$ cat src/rtl/axi_w_route_ctrl_pkg.sv
// Shared types and width helpers for the crossbar W-route control slice.
package xbar_pkg;

  localparam int unsigned NUM_IN  = 4;
  localparam int unsigned MAX_TXN = 4;

  // Index width for n inputs; never collapses to zero bits.
  function automatic int unsigned idx_w(input int unsigned n);
    return (n > 1) ? $clog2(n) : 1;
  endfunction

  // Counter width able to hold 0..max_txn inclusive.
  function automatic int unsigned cnt_w(input int unsigned max_txn);
    return $clog2(max_txn + 1);
  endfunction

  typedef logic [idx_w(NUM_IN)-1:0]  idx_t;
  typedef logic [cnt_w(MAX_TXN)-1:0] max_txn_cnt_t;

endpackage

$ cat src/rtl/axi_w_route_ctrl_if.sv
// AW/W handshake bundle between the arbiter, the slave-port inputs and the
// downstream slave. Signal suffixes are from the route controller's view.
interface axi_w_route_ctrl_if import xbar_pkg::*; #(
  parameter int unsigned NumIn  = NUM_IN,
  parameter type         AwType = logic,
  parameter type         WType  = logic
);

  localparam int unsigned IdxW = idx_w(NumIn);

  // arbiter side
  logic                   arb_req_i;
  AwType                  arb_data_i;
  logic [IdxW-1:0]        arb_idx_i;
  logic                   arb_gnt_o;
  // AW towards the slave
  logic                   aw_valid_o;
  AwType                  aw_data_o;
  logic                   aw_ready_i;
  // W from the inputs
  logic [NumIn-1:0]       w_valid_i;
  logic [NumIn-1:0]       w_last_i;
  WType [NumIn-1:0]       w_data_i;
  logic [NumIn-1:0]       w_ready_o;
  // W towards the slave
  logic                   w_valid_o;
  logic                   w_last_o;
  WType                   w_data_o;
  logic                   w_ready_i;

  // Route controller view.
  modport slave (
    input  arb_req_i, arb_data_i, arb_idx_i, aw_ready_i,
           w_valid_i, w_last_i, w_data_i, w_ready_i,
    output arb_gnt_o, aw_valid_o, aw_data_o,
           w_ready_o, w_valid_o, w_last_o, w_data_o
  );

  // Environment view (arbiter, inputs and slave together).
  modport master (
    output arb_req_i, arb_data_i, arb_idx_i, aw_ready_i,
           w_valid_i, w_last_i, w_data_i, w_ready_i,
    input  arb_gnt_o, aw_valid_o, aw_data_o,
           w_ready_o, w_valid_o, w_last_o, w_data_o
  );

endinterface

$ cat src/rtl/axi_w_route_ctrl_idx_fifo.sv
// In-order FIFO of granted input indices. Pointers wrap modulo Depth so the
// depth need not be a power of two. Flush wins over a same-cycle push/pop.
module idx_fifo import xbar_pkg::*; #(
  parameter int unsigned Depth = MAX_TXN,
  parameter int unsigned DataW = 2
) (
  input  logic             clk_i,
  input  logic             rst_ni,
  input  logic             flush_i,
  input  logic             push_i,
  input  logic [DataW-1:0] data_i,
  input  logic             pop_i,
  output logic             full_o,
  output logic             empty_o,
  output logic [DataW-1:0] head_o
);

  localparam int unsigned PtrW = $clog2(Depth);
  localparam int unsigned CntW = cnt_w(Depth);

  typedef logic [PtrW-1:0] ptr_t;
  typedef logic [CntW-1:0] cnt_t;

  logic [DataW-1:0] mem_q [Depth];
  ptr_t             wr_ptr_q, wr_ptr_d;
  ptr_t             rd_ptr_q, rd_ptr_d;
  cnt_t             cnt_q, cnt_d;
  logic             do_push, do_pop;

  function automatic ptr_t ptr_inc(input ptr_t p);
    return (32'(p) == Depth - 1) ? '0 : p + ptr_t'(1);
  endfunction

  assign full_o  = (cnt_q == cnt_t'(Depth));
  assign empty_o = (cnt_q == '0);
  assign head_o  = mem_q[rd_ptr_q];

  // Guard against overflow/underflow locally; the top never asks for either.
  assign do_push = push_i & ~full_o;
  assign do_pop  = pop_i & ~empty_o;

  // Next pointers and occupancy; push+pop together leaves the count alone.
  always_comb begin
    wr_ptr_d = wr_ptr_q;
    rd_ptr_d = rd_ptr_q;
    cnt_d    = cnt_q;
    if (flush_i) begin
      wr_ptr_d = '0;
      rd_ptr_d = '0;
      cnt_d    = '0;
    end else begin
      if (do_push) wr_ptr_d = ptr_inc(wr_ptr_q);
      if (do_pop)  rd_ptr_d = ptr_inc(rd_ptr_q);
      case ({do_push, do_pop})
        2'b10:   cnt_d = cnt_q + cnt_t'(1);
        2'b01:   cnt_d = cnt_q - cnt_t'(1);
        default: cnt_d = cnt_q;
      endcase
    end
  end

  // Pointer and count registers.
  always_ff @(posedge clk_i or negedge rst_ni) begin
    if (!rst_ni) begin
      wr_ptr_q <= '0;
      rd_ptr_q <= '0;
      cnt_q    <= '0;
    end else begin
      wr_ptr_q <= wr_ptr_d;
      rd_ptr_q <= rd_ptr_d;
      cnt_q    <= cnt_d;
    end
  end

  // Storage; a push in a flush cycle is dropped along with the pointers.
  always_ff @(posedge clk_i or negedge rst_ni) begin
    if (!rst_ni) begin
      for (int unsigned i = 0; i < Depth; i++) mem_q[i] <= '0;
    end else if (do_push && !flush_i) begin
      mem_q[wr_ptr_q] <= data_i;
    end
  end

endmodule

$ cat src/rtl/axi_w_route_ctrl.sv
// W routing behind the AW round-robin arbiter of one crossbar master port.
// AW is a zero-latency passthrough; each accepted AW records its input index
// so W bursts are steered from that input, in AW order, until WLAST.
module axi_w_route_ctrl import xbar_pkg::*; #(
  parameter int unsigned NumIn  = NUM_IN,
  parameter int unsigned MaxTxn = MAX_TXN,
  parameter type         AwType = logic,
  parameter type         WType  = logic
) (
  input  logic              clk_i,
  input  logic              rst_ni,
  input  logic              flush_i,
  axi_w_route_ctrl_if.slave bus,
  output logic              busy_o
);

  localparam int unsigned IdxW = idx_w(NumIn);

  logic             full, empty;
  logic             push, pop;
  logic [IdxW-1:0]  head;

  logic             aw_valid;
  AwType            aw_data;

  logic             w_valid, w_last;
  WType             w_data;
  logic [NumIn-1:0] w_ready;

  // ---------------- AW passthrough ----------------
  // Full stalls AW outright, even when a pop is landing this cycle, so there
  // is no combinational path from W completion to AW valid. Reset also masks
  // valid so nothing is offered while the port is being cleared.
  assign aw_valid       = rst_ni & bus.arb_req_i & ~full;
  assign aw_data        = bus.arb_data_i;
  assign push           = aw_valid & bus.aw_ready_i;

  assign bus.aw_valid_o = aw_valid;
  assign bus.aw_data_o  = aw_data;
  assign bus.arb_gnt_o  = push;

  // ---------------- route FIFO ----------------
  idx_fifo #(
    .Depth (MaxTxn),
    .DataW (IdxW)
  ) u_fifo (
    .clk_i   (clk_i),
    .rst_ni  (rst_ni),
    .flush_i (flush_i),
    .push_i  (push),
    .data_i  (bus.arb_idx_i),
    .pop_i   (pop),
    .full_o  (full),
    .empty_o (empty),
    .head_o  (head)
  );

  assign busy_o = ~empty;

  // ---------------- W mux ----------------
  // Steer the head input to the slave; with nothing recorded, W stays
  // blocked so early beats wait for their AW.
  always_comb begin
    w_valid = 1'b0;
    w_last  = 1'b0;
    w_data  = '0;
    w_ready = '0;
    if (!empty) begin
      w_valid = bus.w_valid_i[head];
      w_last  = bus.w_last_i[head];
      w_data  = bus.w_data_i[head];
      w_ready = NumIn'(bus.w_ready_i) << head;
    end
  end

  // Burst ends on the last beat handshake; next head is live next cycle.
  assign pop = w_valid & bus.w_ready_i & w_last;

  assign bus.w_valid_o = w_valid;
  assign bus.w_last_o  = w_last;
  assign bus.w_data_o  = w_data;
  assign bus.w_ready_o = w_ready;

  // ---------------- checks ----------------
  a_idx_range: assert property (@(posedge clk_i) disable iff (!rst_ni)
    bus.arb_req_i |-> (32'(bus.arb_idx_i) < NumIn));

  a_no_push_full: assert property (@(posedge clk_i) disable iff (!rst_ni)
    !(push && full));

  a_wready_onehot: assert property (@(posedge clk_i) disable iff (!rst_ni)
    $onehot0(bus.w_ready_o));

  a_aw_stable: assert property (@(posedge clk_i) disable iff (!rst_ni)
    (bus.aw_valid_o && !bus.aw_ready_i) |=> $stable(bus.aw_data_o));

endmodule
$ cat src/flat_wrapper.sv
// flat-port wrapper written by rule: the top's interface ports become plain ports
module axi_w_route_ctrl_flat import xbar_pkg::*;
#(
  parameter int unsigned NumIn  = NUM_IN,
  parameter int unsigned MaxTxn = MAX_TXN,
  parameter type         AwType = logic,
  parameter type         WType  = logic
)
  (clk_i, rst_ni, flush_i, busy_o, bus_arb_req_i, bus_arb_data_i, bus_arb_idx_i, bus_aw_ready_i, bus_w_valid_i, bus_w_last_i, bus_w_data_i, bus_w_ready_i, bus_arb_gnt_o, bus_aw_valid_o, bus_aw_data_o, bus_w_ready_o, bus_w_valid_o, bus_w_last_o, bus_w_data_o);
  axi_w_route_ctrl_if #(.NumIn(NumIn), .AwType(AwType), .WType(WType)) bus_i ();
  input  logic clk_i;
  input  logic rst_ni;
  input  logic flush_i;
  output logic busy_o;
  input wire logic [$bits(bus_i.arb_req_i)-1:0] bus_arb_req_i;
  input wire logic [$bits(bus_i.arb_data_i)-1:0] bus_arb_data_i;
  input wire logic [$bits(bus_i.arb_idx_i)-1:0] bus_arb_idx_i;
  input wire logic [$bits(bus_i.aw_ready_i)-1:0] bus_aw_ready_i;
  input wire logic [$bits(bus_i.w_valid_i)-1:0] bus_w_valid_i;
  input wire logic [$bits(bus_i.w_last_i)-1:0] bus_w_last_i;
  input wire logic [$bits(bus_i.w_data_i)-1:0] bus_w_data_i;
  input wire logic [$bits(bus_i.w_ready_i)-1:0] bus_w_ready_i;
  output wire logic [$bits(bus_i.arb_gnt_o)-1:0] bus_arb_gnt_o;
  output wire logic [$bits(bus_i.aw_valid_o)-1:0] bus_aw_valid_o;
  output wire logic [$bits(bus_i.aw_data_o)-1:0] bus_aw_data_o;
  output wire logic [$bits(bus_i.w_ready_o)-1:0] bus_w_ready_o;
  output wire logic [$bits(bus_i.w_valid_o)-1:0] bus_w_valid_o;
  output wire logic [$bits(bus_i.w_last_o)-1:0] bus_w_last_o;
  output wire logic [$bits(bus_i.w_data_o)-1:0] bus_w_data_o;
  assign bus_i.arb_req_i = bus_arb_req_i;
  assign bus_i.arb_data_i = bus_arb_data_i;
  assign bus_i.arb_idx_i = bus_arb_idx_i;
  assign bus_i.aw_ready_i = bus_aw_ready_i;
  assign bus_i.w_valid_i = bus_w_valid_i;
  assign bus_i.w_last_i = bus_w_last_i;
  assign bus_i.w_data_i = bus_w_data_i;
  assign bus_i.w_ready_i = bus_w_ready_i;
  assign bus_arb_gnt_o = bus_i.arb_gnt_o;
  assign bus_aw_valid_o = bus_i.aw_valid_o;
  assign bus_aw_data_o = bus_i.aw_data_o;
  assign bus_w_ready_o = bus_i.w_ready_o;
  assign bus_w_valid_o = bus_i.w_valid_o;
  assign bus_w_last_o = bus_i.w_last_o;
  assign bus_w_data_o = bus_i.w_data_o;
  axi_w_route_ctrl #(.NumIn(NumIn), .MaxTxn(MaxTxn), .AwType(AwType), .WType(WType)) u_core (.clk_i(clk_i), .rst_ni(rst_ni), .flush_i(flush_i), .bus(bus_i), .busy_o(busy_o));
endmodule
$ cat config.mk
export PLATFORM = ihp-sg13g2
export DESIGN_NAME = axi_w_route_ctrl_flat
export DESIGN_NICKNAME = d
export VERILOG_FILES = /design/src/rtl/axi_w_route_ctrl_pkg.sv /design/src/rtl/axi_w_route_ctrl_if.sv /design/src/rtl/axi_w_route_ctrl_idx_fifo.sv /design/src/rtl/axi_w_route_ctrl.sv /design/src/flat_wrapper.sv
export SDC_FILE = /design/constraint.sdc
export NUM_CORES = 1
export LEC_CHECK = 0
export ABC_AREA = 1
export BUFFER_PORTS_ARGS = -buffer_cell sg13g2_buf_1
export CAP_MARGIN = 20
export CELL_PAD_IN_SITES_DETAIL_PLACEMENT = 0
export CELL_PAD_IN_SITES_GLOBAL_PLACEMENT = 1
export CORE_UTILIZATION = 41
export CTS_CLUSTER_SIZE = 7
export DETAILED_ROUTE_END_ITERATION = 8
export PLACE_DENSITY = 0.91
export SLEW_MARGIN = 20
export SYNTH_ARGS = -nofsm -noshare
export SYNTH_HDL_FRONTEND = slang
export SYNTH_SLANG_ARGS = --single-unit
$ cat constraint.sdc
create_clock -name clk_i -period 3.4 [get_ports clk_i]
set_input_delay 0.34 -clock clk_i [delete_from_list [all_inputs] [get_ports clk_i]]
set_output_delay 0.34 -clock clk_i [all_outputs]
set_load 0.05 [all_outputs]
==> run summary, run 1 <==
======================================================================
Remaining Overflow, GRT                                              0
Number of well-tap cells placed                                      0
Fraction of the cycle the final worst path needs                 52.4%
Cell chosen for the clock root                            sg13g2_buf_2
Post-placement cell area                                      1970 um2
Placed cells                                                       169
Number of buffers inserted during clock tree synthesis               5
Crit path cell chain                                      inv_4 > nand2_2 > nand3_1 > nand2_2 > buf_1 > inv_1 > nor3_1 > buf_1
Xor/xnor share of the synthesized area                              0%
Timing-limited maximum frequency                             0.561 GHz
Vias                                                               995
Register-to-register setup slack                               1790 ps
Sequential-to-total area share from yosys stat                   42.0%
Chip width                                                      100 um
Cell count after synthesis                                         138
Final instance count without filler cells                          175
Slowest library cell on the worst path                    sg13g2_dfrbpq_1
Post-synthesis simple-gate area fraction                         39.9%
Cell family with most CP delay                            buffers and inverters
Worst path buffer plus inverter count                                4
Required @ worst endpoint                                      3060 ps
Endpoint of the most critical register-to-register path   u_core.u_fifo.cnt_q[0]$_DFFE_PN0P_
Largest family of logic cells by synthesized area         simple AND/OR/NAND/NOR gates
Total iterations of the first detailed-routing run                   4
Synthesized Nets                                                   159
Average size of a mapped cell                                 12.7 um2
CTS tree                                                          done
Final hold violation count                                           0
Routability congestion estimate from global placement            0.454
Share of total power consumed by net switching                   27.3%
Start of the worst register-to-register path              u_core.u_fifo.rd_ptr_q[0]$_DFFE_PN0P_
Number of gates on the worst path with buffers counted               8
PD cells                                                    214 nW/um2
Minimum clock period after layout                              1780 ps
Count of port buffers added during placement                        29
Avg Vias per Cell                                                 5.69
Flops & latches, synth                                              15
Fraction of layout cells with a size suffix above 1              6.86%
Syn-to-layout area delta                                         15.8%
Wire length of the first global-routing pass                   5.94 mm
Stage delay of the slowest cell on the critical path            280 ps
Hold Path End                                             u_core.u_fifo.mem_q[3]$_DFFE_PN0P_
Max-slew violation total from the final report                       0
Number of H-tree branching levels                                    2
Reg2reg path depth                                                  12
Setup repair after global routing missed its margin              false
Vias in the first global route                                     991
# nets final                                                       197
Critical path fanouts, max                                           8
Height of the die                                               100 um
Unique cell type count in the Yosys netlist                         18
Comb pwr share                                                   22.9%
Final antenna-violating net count                                    0
Hold Buf Count CTS                                                   0
First-iteration detailed-routing DRC count                          45
Total routed wirelength                                        3.65 mm
Core Box Area                                                 3920 um2
Reported leakage power                                        0.125 uW
Clock sink count                                                    15
Die outline area                                            10,100 um2
Sequential group share of total power                            60.5%
Number of endpoints failing setup at the final stage                 0
WHS Path Cells                                                       2
Total non-filler cell area in the finished layout             2020 um2
Post-CTS sizing                                                      0
Crit Path Category                                          reg -> out
CTS Buffer Depth                                                     2
Worst-case vdd ir drop                                       0.00404 V
Min-delay worst type                                        reg -> reg
Antenna fix cells                                                    0
Clk pin slew, worst setup/hold paths                             50 ps
Total number of placement rows                                      16
Number of max-fanout violations in the final report                  0
Max capacitance violation total                                      0
Synth warnings                                                       1
Max-Slew Margin vs Limit                                         90.9%
Portion of total power attributed to the clock network           16.6%
Setup bufs post-CTS                                                  0
Worst-skew pair later-pin latency                               190 ps
Critical path endpoint category                             output pin
Outcome                                                   finished clean
Post-synth design cell area                                   1750 um2
Net switching power figure                                      118 uW
TNS Setup                                                         0 ps
Share of synthesized area spent on multiplexers                  1.04%
Internal power contribution                                     314 uW
Fraction of the mapped netlist area in compound gates            10.4%
Starting utilization of the core area                            44.6%
Type of origin of the critical path                               flop
Antenna violations before repair                                     0
Drt drc                                                              0
Data arrival at the endpoint of the critical path              1440 ps
Number of fill cells                                               234
Routed length per placed instance                              20.9 um
Global-route usage over all layers                               5.60%
Worst Skew                                                     7.16 ps
Number of ports placed on the die boundary                          32
Largest net degree at the start of global routing                    9
HPWL after detailed placement                                  3.00 mm
End-of-flow core utilization                                     51.7%
Worst slew pin tran                                             227 ps
Hold Path Origin                                          u_core.u_fifo.mem_q[3]$_DFFE_PN0P_
======================================================================
==> final cells by class <==
type                            count  area, um2  area share, %
Clock buffer                        5       45.4           2.24
Clock inverter                      1       5.44          0.269
Inverter                           19        109           5.38
Multi-Input combinational cell    103        898           44.4
Sequential cell                    15        735           36.3
Timing Repair Buffer               32        232           11.5
==> worst reg2reg max path, stage by stage, from the launching register on <==
cell and delay, ps:
sg13g2_dfrbpq_1 280, sg13g2_nand2_1 100, sg13g2_nand3_1 120, sg13g2_nand2_2 70
sg13g2_buf_1 140, sg13g2_nand2b_1 70, sg13g2_nand3_1 100, sg13g2_nand2_2 80
sg13g2_nand3_1 190, sg13g2_nor2_2 110, sg13g2_nand2b_1 100, sg13g2_nand3_1 80
sg13g2_nand2_1 50
==> sequential cells by signal (all words and copies together) (netlist names) <==
name                    cells
u_core.u_fifo.cnt_q         3
u_core.u_fifo.mem_q         8
u_core.u_fifo.rd_ptr_q      2
u_core.u_fifo.wr_ptr_q      2
==> per-stage QoR <==
stage,hold slack [ps],worst slack (ps),power [uW]
floorplan,268,1730,338
global placement,280,1880,362
detailed placement,293,1810,364
CTS,308,1630,434
global route,332,1410,457
finish,303,1620,432
==> logic make-up (layout without fill, tap and decap cells) <==
group,Yosys count,count (layout)
buf+inv,20,57
flops,15,15
simple gates,82,82
compound gates,20,20
mux,1,1
==> cell usage after synthesis <==
cell type        number  share of area [%]
sg13g2_inv_1         18                5.6
sg13g2_nand3_1       17                8.8
sg13g2_nor2b_1        2                1.0
sg13g2_nand2_2        4                2.5
sg13g2_a21oi_1        7                3.6
sg13g2_nand4_1        1               0.62
sg13g2_nor2_2         1               0.62
sg13g2_mux2_1         1                1.0
sg13g2_nor2_1         9                3.7
sg13g2_nor3_1         6                3.1
sg13g2_nand2b_2       1               0.83
sg13g2_dfrbpq_1      15                 42
sg13g2_o21ai_1       13                6.7
sg13g2_inv_4          1               0.62
sg13g2_buf_1          1               0.41
sg13g2_nand3b_1       4                2.9
sg13g2_nand2b_1       4                2.1
sg13g2_nand2_1       33                 14
==> power groups by stage <==
stage	Combinational, uW	Sequential, uW	Clock, uW
finish	99.1	262	71.7
global route	111	262	83.9
floorplan	74.4	263	0
CTS	99.6	262	72.5
global placement	97.4	265	0
detailed placement	99.2	265	0
==> cell usage in the layout (no fill, tap or decap) <==
| cell | Yosys | final |
|---|---|---|
| sg13g2_nor2_1 | 9 | 9 |
| sg13g2_buf_2 | 0 | 5 |
| sg13g2_o21ai_1 | 13 | 13 |
| sg13g2_buf_1 | 1 | 32 |
| sg13g2_nand2b_1 | 4 | 4 |
| sg13g2_inv_1 | 18 | 19 |
| sg13g2_nand3_1 | 17 | 17 |
| sg13g2_nand2_2 | 4 | 4 |
| sg13g2_inv_4 | 1 | 1 |
| sg13g2_dfrbpq_1 | 15 | 15 |
| sg13g2_nor3_1 | 6 | 6 |
| sg13g2_a21oi_1 | 7 | 7 |
| sg13g2_nor2b_1 | 2 | 2 |
| sg13g2_nand3b_1 | 4 | 4 |
| sg13g2_nand4_1 | 1 | 1 |
| sg13g2_nand2_1 | 33 | 33 |
| sg13g2_mux2_1 | 1 | 1 |
| sg13g2_nor2_2 | 1 | 1 |
| sg13g2_nand2b_2 | 1 | 1 |
==> per-layer routing <==
metal   share of wire [%]  vias up  track usage, %  routed length [um]
Metal1                  -      533               -                   -
Metal2                 52      443            15.1                1900
Metal3                 46       19            8.14                1670
Metal4                2.1        0               0                  76
Metal5                  0        -               0                   0
==> worst max path at each step <==
| stage | endpoint | start |
|---|---|---|
| after floorplan | u_core.u_fifo.cnt_q[0]$_DFFE_PN0P_ | u_core.u_fifo.cnt_q[0]$_DFFE_PN0P_ |
| after global placement | bus_arb_gnt_o | rst_ni |
| after detailed placement | u_core.u_fifo.cnt_q[0]$_DFFE_PN0P_ | u_core.u_fifo.rd_ptr_q[0]$_DFFE_PN0P_ |
| after CTS | bus_w_ready_o[0] | u_core.u_fifo.rd_ptr_q[0]$_DFFE_PN0P_ |
| after global routing | bus_w_ready_o[0] | u_core.u_fifo.rd_ptr_q[0]$_DFFE_PN0P_ |
| final | bus_w_ready_o[0] | u_core.u_fifo.rd_ptr_q[0]$_DFFE_PN0P_ |
(Power assumes the default switching activity.)
==> run 2, diff against run 1 <==
--- a/config.mk
+++ b/config.mk
@@ -10,10 +10,10 @@
 export CAP_MARGIN = 20
 export CELL_PAD_IN_SITES_DETAIL_PLACEMENT = 0
 export CELL_PAD_IN_SITES_GLOBAL_PLACEMENT = 1
-export CORE_UTILIZATION = 41
+export CORE_UTILIZATION = 35
 export CTS_CLUSTER_SIZE = 7
 export DETAILED_ROUTE_END_ITERATION = 8
-export PLACE_DENSITY = 0.91
+export PLACE_DENSITY = 0.83
 export SLEW_MARGIN = 20
 export SYNTH_ARGS = -nofsm -noshare
 export SYNTH_HDL_FRONTEND = slang
==> constraint.sdc (replaced) <==
create_clock -name clk_i -period 1.45 [get_ports clk_i]
set_input_delay 0.145 -clock clk_i [delete_from_list [all_inputs] [get_ports clk_i]]
set_output_delay 0.145 -clock clk_i [all_outputs]
set_load 0.05 [all_outputs]
==> run 2 against run 1 <==
Final cell count rose by 5.7%. Core utilization shrank 5.7 points. Count of clock-buffer cells in the layout unchanged. Routed wire length up 9.2%. Via count grew 6.1%. First-iteration DRC count up 98%. Critical path type is now reg -> reg. Register-to-register slack worse by 1800 ps. Clock skew shrank 4.9 ps. Global-route usage down 0.51 points. Cell area rose by 8.2%. Sequential share of layout area down 2.6 points.
==> run summary, run 2 (synthesis results as in run 1) <==
============================================================================
Clock sink count                                                          15   unchanged
Clk pin slew, worst setup/hold paths                                   40 ps   about the same
Max FFs per register                                                       8   unchanged
Fraction of the cycle the final worst path needs                       98.1%
Register-to-register setup slack                                       30 ps   -1760 ps
Antenna fix cells                                                          0   unchanged
Final hold violation count                                                 0   unchanged
Portion of total power attributed to the clock network                 20.1%   +3.5 points
Global-route usage over all layers                                     5.09%   -0.51 points
Slowest library cell on the worst path                          sg13g2_dfrbpq_2
Total power of the final layout                                      1110 uW   +160%
HPWL after detailed placement                                        3.16 mm   +5.6%
Register ranked first by flip-flop count                        u_core.u_fifo.mem_q
Comb pwr share                                                         24.3%   +1.4 points
Avg Vias per Cell                                                       5.71   +0.39%
Total number of placement rows                                            18   +2
Routed length per placed instance                                    21.5 um   +3.3%
Stage delay of the slowest cell on the critical path                  230 ps   -50 ps
Vias in the first global route                                         1,044   +5.3%
Critical path endpoint category                                         flop
Number of fill cells                                                     314   +34%
Most common library cell in the layout ignoring fill and taps   sg13g2_buf_1
Setup repair after global routing missed its margin                     true
Crit Path Category                                                reg -> reg
Share of total power consumed by net switching                         26.1%   -1.2 points
Top library cells by usage in the layout, fill and taps aside   33 x sg13g2_buf_1, 29 x sg13g2_nand2_1, 19 x sg13g2_inv_1, 17 x sg13g2_nand3_1
Fraction of layout cells with a size suffix above 1                    17.8%   +11 points
Number of H-tree branching levels                                          2   unchanged
Worst path buffer plus inverter count                                      3   -1
Antenna violations before repair                                           0   unchanged
Remaining Overflow, GRT                                                    0   unchanged
Critical path fanouts, max                                                 7   -1
Cell family with most CP delay                                  simple AND/OR/NAND/NOR gates
Internal power contribution                                           822 uW   +160%
Worst-skew pair later-pin latency                                     180 ps   about the same
Timing-limited maximum frequency                                   0.703 GHz
Starting utilization of the core area                                  36.7%   -7.9 points
Crit path cell chain                                            inv_4 > nand2_2 > nand3_1 > buf_2 > nand3b_1 > nand3_1 > nand2_2 > nand3_1 > buf_2 > nor2_2 > nand2b_1 > nand3_1 > nand2_1
Required @ worst endpoint                                            1510 ps   -1550 ps
Endpoint of the most critical register-to-register path         u_core.u_fifo.cnt_q[0]$_DFFE_PN0P_
Combined flip-flop and latch cell area                               738 um2   +0.49%
Start of the worst register-to-register path                    u_core.u_fifo.rd_ptr_q[0]$_DFFE_PN0P_
Max-Slew Margin vs Limit                                               91.0%   about the same
Post-place setup slack                                              -6.09 ps   -1820 ps
Number of ports placed on the die boundary                                32   unchanged
First-iteration detailed-routing DRC count                                89   +98%
Worst-case vdd ir drop                                             0.00555 V   +37%
Minimum clock period after layout                                    1420 ps
Final worst-path setup slack                                         27.9 ps   -1590 ps
Core Box Area                                                       4770 um2   +22%
Critical path startpoint                                        u_core.u_fifo.rd_ptr_q[0]$_DFFE_PN0P_
End-of-flow core utilization                                           45.9%   -5.7 points
Chip width                                                            106 um   +5.4%
Total iterations of the first detailed-routing run                         4   unchanged
Max-slew violation total from the final report                             0   unchanged
Die outline area                                                  11,200 um2   +11%
Max capacitance violation total                                            0   unchanged
Final antenna-violating net count                                          0   unchanged
Outcome                                                         finished clean
CTS tree                                                                done
Wire length of the first global-routing pass                         6.20 mm   +4.4%
Routability congestion estimate from global placement                  0.460   +1.5%
Type of origin of the critical path                                     flop
Largest net degree at the start of global routing                          9   unchanged
Number of endpoints failing setup at the final stage                       0   unchanged
Worst hold margin                                                     194 ps   -109 ps
Number of max-fanout violations in the final report                        0   unchanged
Hold Buf Count CTS                                                         0   unchanged
Total routed wirelength                                              3.98 mm   +9.2%
# nets final                                                             207   +5.1%
Height of the die                                                     106 um   +5.4%
Min-delay worst type                                               in -> reg
Cell chosen for the clock root                                  sg13g2_buf_4
CTS Buffer Depth                                                           2   unchanged
Count of port buffers added during placement                              29   unchanged
Critical Path Sink                                              u_core.u_fifo.cnt_q[0]$_DFFE_PN0P_
Registers with the highest flip-flop counts                     u_core.u_fifo.mem_q (8), u_core.u_fifo.cnt_q (3)
Number of buffers inserted during clock tree synthesis                     5   unchanged
Syn-to-layout area delta                                               25.2%
Reported leakage power                                              0.166 uW   +33%
Net switching power figure                                            291 uW   +150%
Worst Skew                                                           2.29 ps   -4.86 ps
Worst slew pin tran                                                   226 ps   -1.36 ps
Number of gates on the worst path with buffers counted                    13   +5
Multi-input gate area in the final layout                            938 um2   +4.4%
PD cells                                                          508 nW/um2   +140%
Data arrival at the endpoint of the critical path                    1480 ps   +40 ps
Sequential group share of total power                                  55.5%   -5.0 points
Reg2reg path depth                                                        13   +1
Number of well-tap cells placed                                            0   unchanged
Vias                                                                   1,056   +6.1%
Drt drc                                                                    0   unchanged
Most prevalent standard cell on the critical path               sg13g2_nand3_1
============================================================================
run 2: repair_timing:
action                     CTS  global route
setup endpoints to repair    5            11
pin swaps                    0             6
setup buffers                2             7
resized for setup            4            13
run 2: cell type report:
type                       instances  share of cell area (%)
timing repair buffer              42                    14.9
clock buffer                       5                    3.31
multi-input combinational        103                    42.8
inverter                          19                    4.97
sequential                        15                    33.7
clock inverter                     1                   0.249
run 2: power groups by stage:
stage | Combinational (uW) | Clock, uW | Sequential, uW
global route | 302 | 251 | 620
global placement | 236 | 0 | 622
finish | 271 | 224 | 618
floorplan | 180 | 0 | 618
CTS | 248 | 230 | 617
detailed placement | 240 | 0 | 623
run 2: metrics by stage:
| step | area (um2) | setup TNS [ps] | cells |
|---|---|---|---|
| detailed placement | 2000 | -6.09 | 170 |
| CTS | 2100 | 0 | 178 |
| finish | 2190 | 0 | 185 |
| global route | 2190 | -301 | 185 |
| floorplan | 1770 | 0 | 138 |
| global placement | 2000 | 0 | 170 |
run 2: worst min-delay path by stage:
stage | start | to | slack, ps | cells after the start
floorplan | flush_i | u_core.u_fifo.cnt_q[1]$_DFFE_PN0P_ | 200 | 1
global placement | u_core.u_fifo.mem_q[7]$_DFFE_PN0P_ | u_core.u_fifo.mem_q[7]$_DFFE_PN0P_ | 280 | 2
detailed placement | u_core.u_fifo.mem_q[7]$_DFFE_PN0P_ | u_core.u_fifo.mem_q[7]$_DFFE_PN0P_ | 280 | 2
CTS | flush_i | u_core.u_fifo.cnt_q[1]$_DFFE_PN0P_ | 170 | 2
global route | flush_i | u_core.u_fifo.cnt_q[1]$_DFFE_PN0P_ | 190 | 2
finish | flush_i | u_core.u_fifo.cnt_q[1]$_DFFE_PN0P_ | 190 | 2
run 2: layer usage:
| layer | GRT usage (%) | up-vias | part of all wire (%) | routed length [um] |
|---|---|---|---|---|
| Metal1 | - | 560 | - | - |
| Metal5 | 0 | - | 0 | 0 |
| Metal3 | 8.05 | 21 | 46 | 1820 |
| Metal2 | 12.9 | 475 | 52 | 2050 |
| Metal4 | 0 | 0 | 2.7 | 107 |
==> run 3, diff against run 2 <==
==> constraint.sdc (replaced) <==
create_clock -name clk_i -period 1.45 [get_ports clk_i]
set_input_delay 0.145 -clock clk_i [delete_from_list [all_inputs] [get_ports clk_i]]
set_output_delay 0.145 -clock clk_i [all_outputs]
set_load 0.02 [all_outputs]
==> run 3 against run 2 <==
First-iteration DRC count fell by 53%. Clock power barely moved. Register-to-register slack improved by 70 ps. Core utilization fell by 0.11 points. Count of clock-buffer cells in the layout did not move. Non-clock buffer count did not move. Total power fell by 4.1%. Cell area fell by 0.25%. Critical path depth rose by 1. Fmax rose by 5.3%. Largest cell class unchanged. Critical path type unchanged. Die area did not move. Sequential power barely moved.
==> run summary, run 3 (synthesis results as in run 1) <==
============================================================================
Top library cells by usage in the layout, fill and taps aside   37 x sg13g2_buf_1, 31 x sg13g2_nand2_1, 19 x sg13g2_inv_1, 17 x sg13g2_nand3_1
Final antenna-violating net count                                          0   unchanged
Remaining Overflow, GRT                                                    0   unchanged
Total routed wirelength                                              3.65 mm   -8.4%
First-iteration detailed-routing DRC count                                42   -53%
CTS tree                                                                done
Starting utilization of the core area                                  36.7%   unchanged
Worst-skew pair later-pin latency                                     180 ps   about the same
Critical path endpoint category                                         flop
Max-Slew Margin vs Limit                                               91.6%   +0.66 points
Avg Vias per Cell                                                       5.57   -2.5%
Max FFs per register                                                       8   unchanged
Critical path startpoint                                        u_core.u_fifo.rd_ptr_q[0]$_DFFE_PN0P_
Number of H-tree branching levels                                          2   unchanged
Data arrival at the endpoint of the critical path                    1420 ps   -60 ps
Highest signal layer in the routed design                             Metal4
Number of max-fanout violations in the final report                        0   unchanged
Detail Route Metal3 WL                                               1.74 mm   -4.3%
Sum of Metal4 wire segment lengths after detailed routing              86 um   -20%
Critical path fanouts, max                                                 8   +1
Minimum clock period after layout                                    1350 ps   -72.0 ps
Min-delay worst type                                               in -> reg
Type of origin of the critical path                                     flop
Number of ports placed on the die boundary                                32   unchanged
CTS Buffer Depth                                                           2   unchanged
Final hold violation count                                                 0   unchanged
Register-to-register setup slack                                      100 ps   +70 ps
Fraction of layout cells with a size suffix above 1                    14.1%   -3.8 points
Vias                                                                   1,030   -2.5%
Wire length on Metal2                                                1.82 mm   -11%
Timing-limited maximum frequency                                   0.741 GHz   +5.3%
Wire length of the first global-routing pass                         5.76 mm   -7.1%
Reg2reg path depth                                                        14   +1
Worst hold margin                                                     184 ps   -10.5 ps
Number of well-tap cells placed                                            0   unchanged
Routed length per placed instance                                    19.7 um   -8.4%
Final worst-path setup slack                                          100 ps   +72.0 ps
Antenna violations before repair                                           0   unchanged
Syn-to-layout area delta                                               24.9%
Number of endpoints failing setup at the final stage                       0   unchanged
Clock sink count                                                          15   unchanged
End-of-flow core utilization                                           45.8%   -0.11 points
Fraction of the cycle the final worst path needs                       93.1%   -5.0 points
Worst Skew                                                           1.81 ps   -0.488 ps
Die outline area                                                  11,200 um2   unchanged
Endpoint of the most critical register-to-register path         u_core.u_fifo.cnt_q[0]$_DFFE_PN0P_
Height of the die                                                     106 um   unchanged
Registers with the highest flip-flop counts                     u_core.u_fifo.mem_q (8), u_core.u_fifo.cnt_q (3)
Total number of placement rows                                            18   unchanged
Count of port buffers added during placement                              29   unchanged
Hold Buf Count CTS                                                         0   unchanged
Number of buffers inserted during clock tree synthesis                     5   unchanged
Drt drc                                                                    0   unchanged
Start of the worst register-to-register path                    u_core.u_fifo.rd_ptr_q[0]$_DFFE_PN0P_
Required @ worst endpoint                                            1520 ps   about the same
Outcome                                                         finished clean
Clk pin slew, worst setup/hold paths                                   40 ps   about the same
Reported leakage power                                              0.168 uW   +0.78%
Critical Path Sink                                              u_core.u_fifo.cnt_q[0]$_DFFE_PN0P_
Worst slew pin tran                                                   210 ps   -16.4 ps
Chip width                                                            106 um   unchanged
Max capacitance violation total                                            0   unchanged
HPWL after detailed placement                                        2.96 mm   -6.4%
Max-slew violation total from the final report                             0   unchanged
PD cells                                                          488 nW/um2   -3.9%
Post-placement cell area                                            1990 um2   -0.54%
Post-place setup slack                                               1.34 ps   +7.43 ps
Cell chosen for the clock root                                  sg13g2_buf_4
Crit Path Category                                                reg -> reg
Global-route usage over all layers                                     4.80%   -0.30 points
Most common library cell in the layout ignoring fill and taps   sg13g2_buf_1
Core Box Area                                                       4770 um2   unchanged
# nets final                                                             207   unchanged
Register ranked first by flip-flop count                        u_core.u_fifo.mem_q
Antenna fix cells                                                          0   unchanged
Routability congestion estimate from global placement                  0.471   +2.3%
Total iterations of the first detailed-routing run                         4   unchanged
Worst-case vdd ir drop                                             0.00405 V   -27%
Largest net degree at the start of global routing                          9   unchanged
Total non-filler cell area in the finished layout                   2180 um2   -0.25%
Vias in the first global route                                         1,012   -3.1%
============================================================================
## run 3: changes by cell type in the layout (fill, tap and decap cells not counted)
cell | previous run | this run
sg13g2_buf_2 | 8 | 2
sg13g2_buf_1 | 33 | 37
sg13g2_buf_4 | 6 | 8
sg13g2_nand2_1 | 29 | 31
sg13g2_nand2_2 | 8 | 6
sg13g2_nor2_1 | 5 | 7
sg13g2_nor2_2 | 5 | 3
sg13g2_nand2b_1 | 4 | 3
sg13g2_nand2b_2 | 1 | 2
## run 3: metal layers
| metal | up-vias | GRT usage [%] |
|---|---|---|
| Metal3 | 17 | 7.85 |
| Metal1 | 554 | - |
| Metal4 | 0 | 0 |
| Metal5 | - | 0 |
| Metal2 | 459 | 11.8 |
## run 3: report_power, final
group,total (uW),switching [uW],internal [uW]
Sequential,616,14.6,602
Clock,227,98.6,128
Combinational,224,138,86.0
## run 3: final cells by class
type	instances	area, um2
Clock buffer	5	72.6
Clock inverter	1	5.44
Inverter	19	109
Sequential cell	15	738
Multi-Input combinational cell	103	929
Timing Repair Buffer	42	330
Fill cell	306	2580
## run 3: what timing repair did
action                                  CTS  global route
resized for setup                         0            11
endpoints found under the setup margin    5            11
setup buffers                             3             6
pin swaps                                 0             8
## run 3: worst min path at each step
stage | from | to | slack [ps] | cells after the start
after floorplan | flush_i | u_core.u_fifo.cnt_q[1]$_DFFE_PN0P_ | 200 | 1
after global placement | u_core.u_fifo.mem_q[3]$_DFFE_PN0P_ | u_core.u_fifo.mem_q[3]$_DFFE_PN0P_ | 280 | 2
after detailed placement | u_core.u_fifo.mem_q[3]$_DFFE_PN0P_ | u_core.u_fifo.mem_q[3]$_DFFE_PN0P_ | 290 | 2
after CTS | flush_i | u_core.u_fifo.cnt_q[1]$_DFFE_PN0P_ | 170 | 2
after global routing | flush_i | u_core.u_fifo.cnt_q[1]$_DFFE_PN0P_ | 200 | 2
final | flush_i | u_core.u_fifo.cnt_q[1]$_DFFE_PN0P_ | 180 | 2
## run 3: per-stage QoR
stage               setup TNS (ps)  total power [uW]  std cells
floorplan                        0               751        138
detailed placement               0               822        171
global route                 -51.4              1130        185
finish                           0              1070        185
CTS                              0              1060        180
global placement                 0               817        171
## run 3: critical path, stage by stage, from the launching register on
cell and delay, ps:
sg13g2_dfrbpq_2 230, sg13g2_inv_4 50, sg13g2_nand2_2 50, sg13g2_nand3_1 50, sg13g2_buf_4 100, sg13g2_nand2_2 70
sg13g2_nand2b_1 50, sg13g2_nand3_1 100, sg13g2_nand2_2 70, sg13g2_nand3_1 90, sg13g2_buf_4 100, sg13g2_nor2_2 60
sg13g2_nand2b_2 110, sg13g2_nand3_1 70, sg13g2_nand2_1 40
